### config.mk
export PLATFORM = asap7
export DESIGN_NAME = debug_regfile_dumper
export DESIGN_NICKNAME = d
export VERILOG_FILES = /design/src/rtl/debug_regfile_dumper_pkg.sv /design/src/rtl/debug_regfile_dumper.sv
export SDC_FILE = /design/constraint.sdc
export NUM_CORES = 1
export LEC_CHECK = 0
export ABC_CLOCK_PERIOD_IN_PS = 210
export BUFFER_PORTS_ARGS = -buffer_cell BUFx3_ASAP7_75t_R
export CORE_ASPECT_RATIO = 0.5
export CORE_UTILIZATION = 55
export CORNER = BC
export CTS_CLUSTER_DIAMETER = 25
export CTS_CLUSTER_SIZE = 24
export DETAILED_ROUTE_END_ITERATION = 8
export GPL_TIMING_DRIVEN = 1
export PLACE_DENSITY = 0.8
export SETUP_SLACK_MARGIN = 2.0
export SKIP_LAST_GASP = 1
export SLEW_MARGIN = 20
export SYNTH_ARGS = -nofsm -noshare
export SYNTH_HDL_FRONTEND = slang
export SYNTH_SLANG_ARGS = --single-unit
### constraint.sdc
# times in ps, capacitances in fF
create_clock -name i_clock -period 210 [get_ports i_clock]
set_input_delay 42 -clock i_clock [delete_from_list [all_inputs] [get_ports i_clock]]
set_output_delay 42 -clock i_clock [all_outputs]
set_load 2 [all_outputs]
### src/rtl/debug_regfile_dumper_pkg.sv
// Shared definitions for the debug register-file dumper: FSM encoding,
// default geometry and the width helper used to size address/counter fields.
package debug_regfile_dumper_pkg;

   localparam int DEF_CANT_REGISTROS      = 32;
   localparam int DEF_CANT_BITS_REGISTROS = 32;
   localparam int DEF_CANT_BITS_DATA_UART = 8;

   typedef enum logic [2:0] {
      ST_IDLE,
      ST_SET_ADDR,
      ST_CAPTURE,
      ST_SEND_BYTE,
      ST_WAIT_TX,
      ST_DONE
   } dump_state_t;

   // Number of bits needed to hold 'value' (never less than one).
   function automatic int clogb2(input int value);
      int bits;
      bits = 0;
      for (int v = value; v > 0; v = v >> 1) bits++;
      return (bits == 0) ? 1 : bits;
   endfunction

   function automatic int bytes_per_reg(input int reg_bits, input int byte_bits);
      return reg_bits / byte_bits;
   endfunction

   localparam int BYTES_PER_REG = bytes_per_reg(DEF_CANT_BITS_REGISTROS, DEF_CANT_BITS_DATA_UART);

endpackage

### src/rtl/debug_regfile_dumper.sv
// Walks the register file's debug read port and streams each register out
// over the UART TX, most-significant byte first, while the pipeline is frozen.
module debug_regfile_dumper
   import debug_regfile_dumper_pkg::*;
#(
   parameter int CANT_REGISTROS      = DEF_CANT_REGISTROS,
   parameter int CANT_BITS_REGISTROS = DEF_CANT_BITS_REGISTROS,
   parameter int CANT_BITS_DATA_UART = DEF_CANT_BITS_DATA_UART
) (
   input  logic                                   i_clock,
   input  logic                                   i_soft_reset,
   input  logic                                   i_start_dump,
   input  logic                                   i_enable_pipeline,
   input  logic [CANT_BITS_REGISTROS-1:0]         i_reg_data_from_id,
   input  logic                                   i_tx_done,
   output logic [clogb2(CANT_REGISTROS-1)-1:0]    o_reg_read_from_debug_unit,
   output logic [CANT_BITS_DATA_UART-1:0]         o_tx_data,
   output logic                                   o_tx_start,
   output logic                                   o_busy,
   output logic                                   o_dump_done,
   output logic                                   o_aborted
);

   localparam int AW = clogb2(CANT_REGISTROS-1);
   localparam int RW = CANT_BITS_REGISTROS;
   localparam int DW = CANT_BITS_DATA_UART;
   localparam int NB = bytes_per_reg(CANT_BITS_REGISTROS, CANT_BITS_DATA_UART);
   localparam int CW = clogb2(NB);
   localparam logic [AW-1:0] LAST_REG  = AW'(CANT_REGISTROS-1);
   localparam logic [CW-1:0] LAST_BYTE = CW'(NB-1);

   dump_state_t   state;
   logic [AW-1:0] reg_idx;
   logic [CW-1:0] byte_cnt;
   logic [RW-1:0] shreg;
   logic [RW-1:0] shreg_shifted;

   assign shreg_shifted = shreg << DW;

   // o_tx_data/o_tx_start are loaded on entry to SEND_BYTE so the request is
   // visible during SEND_BYTE itself; a tx_done in that cycle is never honoured.
   always_ff @(posedge i_clock or negedge i_soft_reset) begin
      if (!i_soft_reset) begin
         state                      <= ST_IDLE;
         reg_idx                    <= '0;
         byte_cnt                   <= '0;
         shreg                      <= '0;
         o_reg_read_from_debug_unit <= '0;
         o_tx_data                  <= '0;
         o_tx_start                 <= 1'b0;
         o_busy                     <= 1'b0;
         o_dump_done                <= 1'b0;
         o_aborted                  <= 1'b0;
      end else begin
         o_tx_start  <= 1'b0;
         o_dump_done <= 1'b0;
         o_aborted   <= 1'b0;
         if (state != ST_IDLE && i_enable_pipeline) begin
            state     <= ST_IDLE;
            o_busy    <= 1'b0;
            o_aborted <= 1'b1;
         end else begin
            case (state)
               ST_IDLE: begin
                  if (i_start_dump && !i_enable_pipeline) begin
                     reg_idx                    <= '0;
                     o_reg_read_from_debug_unit <= '0;
                     o_busy                     <= 1'b1;
                     state                      <= ST_SET_ADDR;
                  end
               end
               ST_SET_ADDR: begin
                  state <= ST_CAPTURE;
               end
               ST_CAPTURE: begin
                  shreg      <= i_reg_data_from_id;
                  byte_cnt   <= '0;
                  o_tx_data  <= i_reg_data_from_id[RW-1 -: DW];
                  o_tx_start <= 1'b1;
                  state      <= ST_SEND_BYTE;
               end
               ST_SEND_BYTE: begin
                  state <= ST_WAIT_TX;
               end
               ST_WAIT_TX: begin
                  if (i_tx_done) begin
                     shreg    <= shreg_shifted;
                     byte_cnt <= byte_cnt + 1'b1;
                     if (byte_cnt < LAST_BYTE) begin
                        o_tx_data  <= shreg_shifted[RW-1 -: DW];
                        o_tx_start <= 1'b1;
                        state      <= ST_SEND_BYTE;
                     end else if (reg_idx < LAST_REG) begin
                        reg_idx                    <= reg_idx + 1'b1;
                        o_reg_read_from_debug_unit <= reg_idx + 1'b1;
                        state                      <= ST_SET_ADDR;
                     end else begin
                        o_dump_done <= 1'b1;
                        state       <= ST_DONE;
                     end
                  end
               end
               ST_DONE: begin
                  o_busy <= 1'b0;
                  state  <= ST_IDLE;
               end
               default: begin
                  state <= ST_IDLE;
               end
            endcase
         end
      end
   end

endmodule

==> qor.yml <==
synth:
  postSynthCellCount: 255
  synth.most_common_cell: "DFFASRHQNx1"
  syn_area_um2: 36.9
  synth_area_leaders: "DFFASRHQNx1 48%, NAND2x1 6.9%, AOI21x1 6.6%, AO21x1 5.7%, OA211x2 5.7%"
  synthArstFlopShare: 1.00
  synth-seq-cells: 47
  synth_top_area_frac: 0.483
  synthFlopType: "DFFASRHQNx1"
  synth_common_cells: "47 x DFFASRHQNx1, 31 x INVx1, 29 x NAND2x1"
  yosys.area.top_type: "DFFASRHQNx1"
  synth-seq-area-share: 0.483
  synth.distinct_cells: 29
  yosys_warnings: 1
  synth_area_per_cell_um2: 0.145
clocking:
  cts_setup_buffers: 0
  cts_made_buffers: 5
  hold_buffers: 0
  clk_latency_ps: 45
  cts_root_buffer: "BUFx4"
  clk_path_buf_depth: 2
  cts_resized: 0
  cts.reportedPaths.clkPinSlew_ps: 23
  h-tree-depth: 2
  cts_tree: "done"
  clock-sinks: 47
timing:
  grt_setup_unrepaired: "false"
  skew_ps: 3.30
  fin_tns_setup_ps: 0
  hold_viol: 0
  worst_pin_slew_ps: 118
  slew_headroom: 0.632
  fmax_mhz: 5070
  fin_crit_ps: 197
  period_share: 0.939
  final-max-slew-violation-count: 0
  setup_viol: 0
routing:
  wl_m2_um: 217
  avgViaCountPerCell: 6.42
  wire_per_inst_um: 1.58
  routed-wl-m4_um: 65
  ant_nets: 0
  wl_m3_um: 302
  dr_total_vias: 2555
  highest_layer: "M5"
  wl_um: 627
  drc_errors: 0
  drt_iter0_markers: 89
  first_pass_iters: 3
grt:
  grt_max_degree: 48
  grt_pass1_vias: 2543
  grt.overflow.total: 0
  grt.total_usage: 0.0781
  grt_pass1_wl_mm: 1.06
placement:
  port_buffers: 53
  dpl.hpwl_um: 468
  routabilityCongestion: 0.498
  dpl.cell_count: 390
critical_path:
  critPathLaunchType: "flop"
  worstPathArrival_ps: 228
  endpoint_kind: "flop"
  path_max_fanout: 35
  critPathKind: "flop to flop"
  required_ps: 241
finish:
  num_antenna_cells: 0
  fin_nets: 392
  drive_gt1_frac: 0.320
  syn2layout_area_growth_pct: 21.9
  fin_cells: 398
job:
  cap_violations: 0
floorplanning:
  initial_utilization: 0.566
  core_um2: 65.2
  dieArea_um2: 106
  io_pins: 54
  die_x_um: 13.6
  die_y_um: 7.79
  rows: 21
outcome:
  outcome: "complete, no violations"
pwr:
  leakage_nw: 23.1
  powerDensity_mw_per_mm2: 24500
  vdd_drop_max_uv: 8100
worst_hold_path:
  min_path_type: "primary input to async pin"
[sequential cells by signal, summed over array words and instances, names as in the netlist, 3 cells and up]
signal / flops
reg_idx: 5
state: 3
shreg: 24
byte_cnt: 3
o_tx_data: 8
[path summary, 6_finish.rpt]
path                                         from            to  slack, ps  cells after the start
worst min-delay path                 i_soft_reset  o_tx_data[4]          4                      1
min in group i_clock            i_enable_pipeline     o_aborted          9                      2
max in group asynchronous            i_soft_reset     o_aborted        172                      1
worst min register to register          shreg[15]     shreg[15]         39                      1
worst max register to register           state[0]      shreg[9]         13                      5
worst max-delay path                     state[0]      shreg[9]         13                      5
[critical path: stages, from the launching register on]
cell         delay, ps
DFFASRHQNx1         66
INVx2               10
OR3x1               28
BUFx6f              23
OA211x2             35
AOI21x1              9
[per-layer routing]
layer	track usage	vias to the layer above
M3	0.157	167
M7	0	-
M2	0.168	1339
M5	0.0336	0
M4	0.0268	43
M6	0	0
M1	-	1006
[cells by family after synthesis]
kind of cell    count (synthesis)  share of synthesized area
compound gates                 85                      0.247
simple gates                   68                      0.168
buf+inv                        53                     0.0964
flops                          47                      0.483
xor+xnor                        1                    0.00435
other cells                     1                    0.00119
[report_power, final]
group          leakage (nW)  switching, mW  internal (mW)
Combinational          17.1          0.151          0.185
Clock                 0.589          0.123         0.0679
Sequential             5.45         0.0945          0.479
[cell type report]
| cell class | instances | area [um2] |
|---|---|---|
| tie | 47 | 2.06 |
| multi-input combinational | 154 | 15.5 |
| fill | 359 | 20.3 |
| inverter | 34 | 1.56 |
| timing repair buffer | 66 | 5.83 |
| clock inverter | 3 | 0.481 |
| tap | 42 | 1.22 |
| sequential | 47 | 17.8 |
| clock buffer | 5 | 0.510 |
[cells in the final DEF, fill, tap and decap left out, types with 2 or more instances in the layout]
cell type | netlist | final
INVx1 | 31 | 31
NAND2x1 | 29 | 29
BUFx4 | 0 | 5
AO21x1 | 24 | 24
OR5x1 | 2 | 2
TIEHIx1 | 1 | 47
OA21x2 | 14 | 14
BUFx3 | 9 | 65
INVx2 | 2 | 2
INVx4 | 1 | 2
OR4x1 | 3 | 3
AND3x1 | 12 | 12
AOI21x1 | 21 | 21
AND2x2 | 2 | 2
NOR2x1 | 11 | 11
OR3x1 | 5 | 5
OAI21x1 | 5 | 5
OA211x2 | 18 | 18
DFFASRHQNx1 | 47 | 47
[metrics by stage]
step	cell area (um2)	hold slack, ps	setup WS, ps	total power, mW	utilization
after floorplan	38.9	25.1	18.1	0.815	-
after global placement	44.0	38.4	21.7	0.911	0.674
after detailed placement	44.0	38.7	18.1	0.921	0.674
after CTS	45.0	8.37	15.9	1.10	0.689
after global routing	45.0	7.44	8.81	1.14	0.689
final	45.0	3.51	12.8	1.10	0.689
Note: power is estimated with default switching activity, not from simulation.
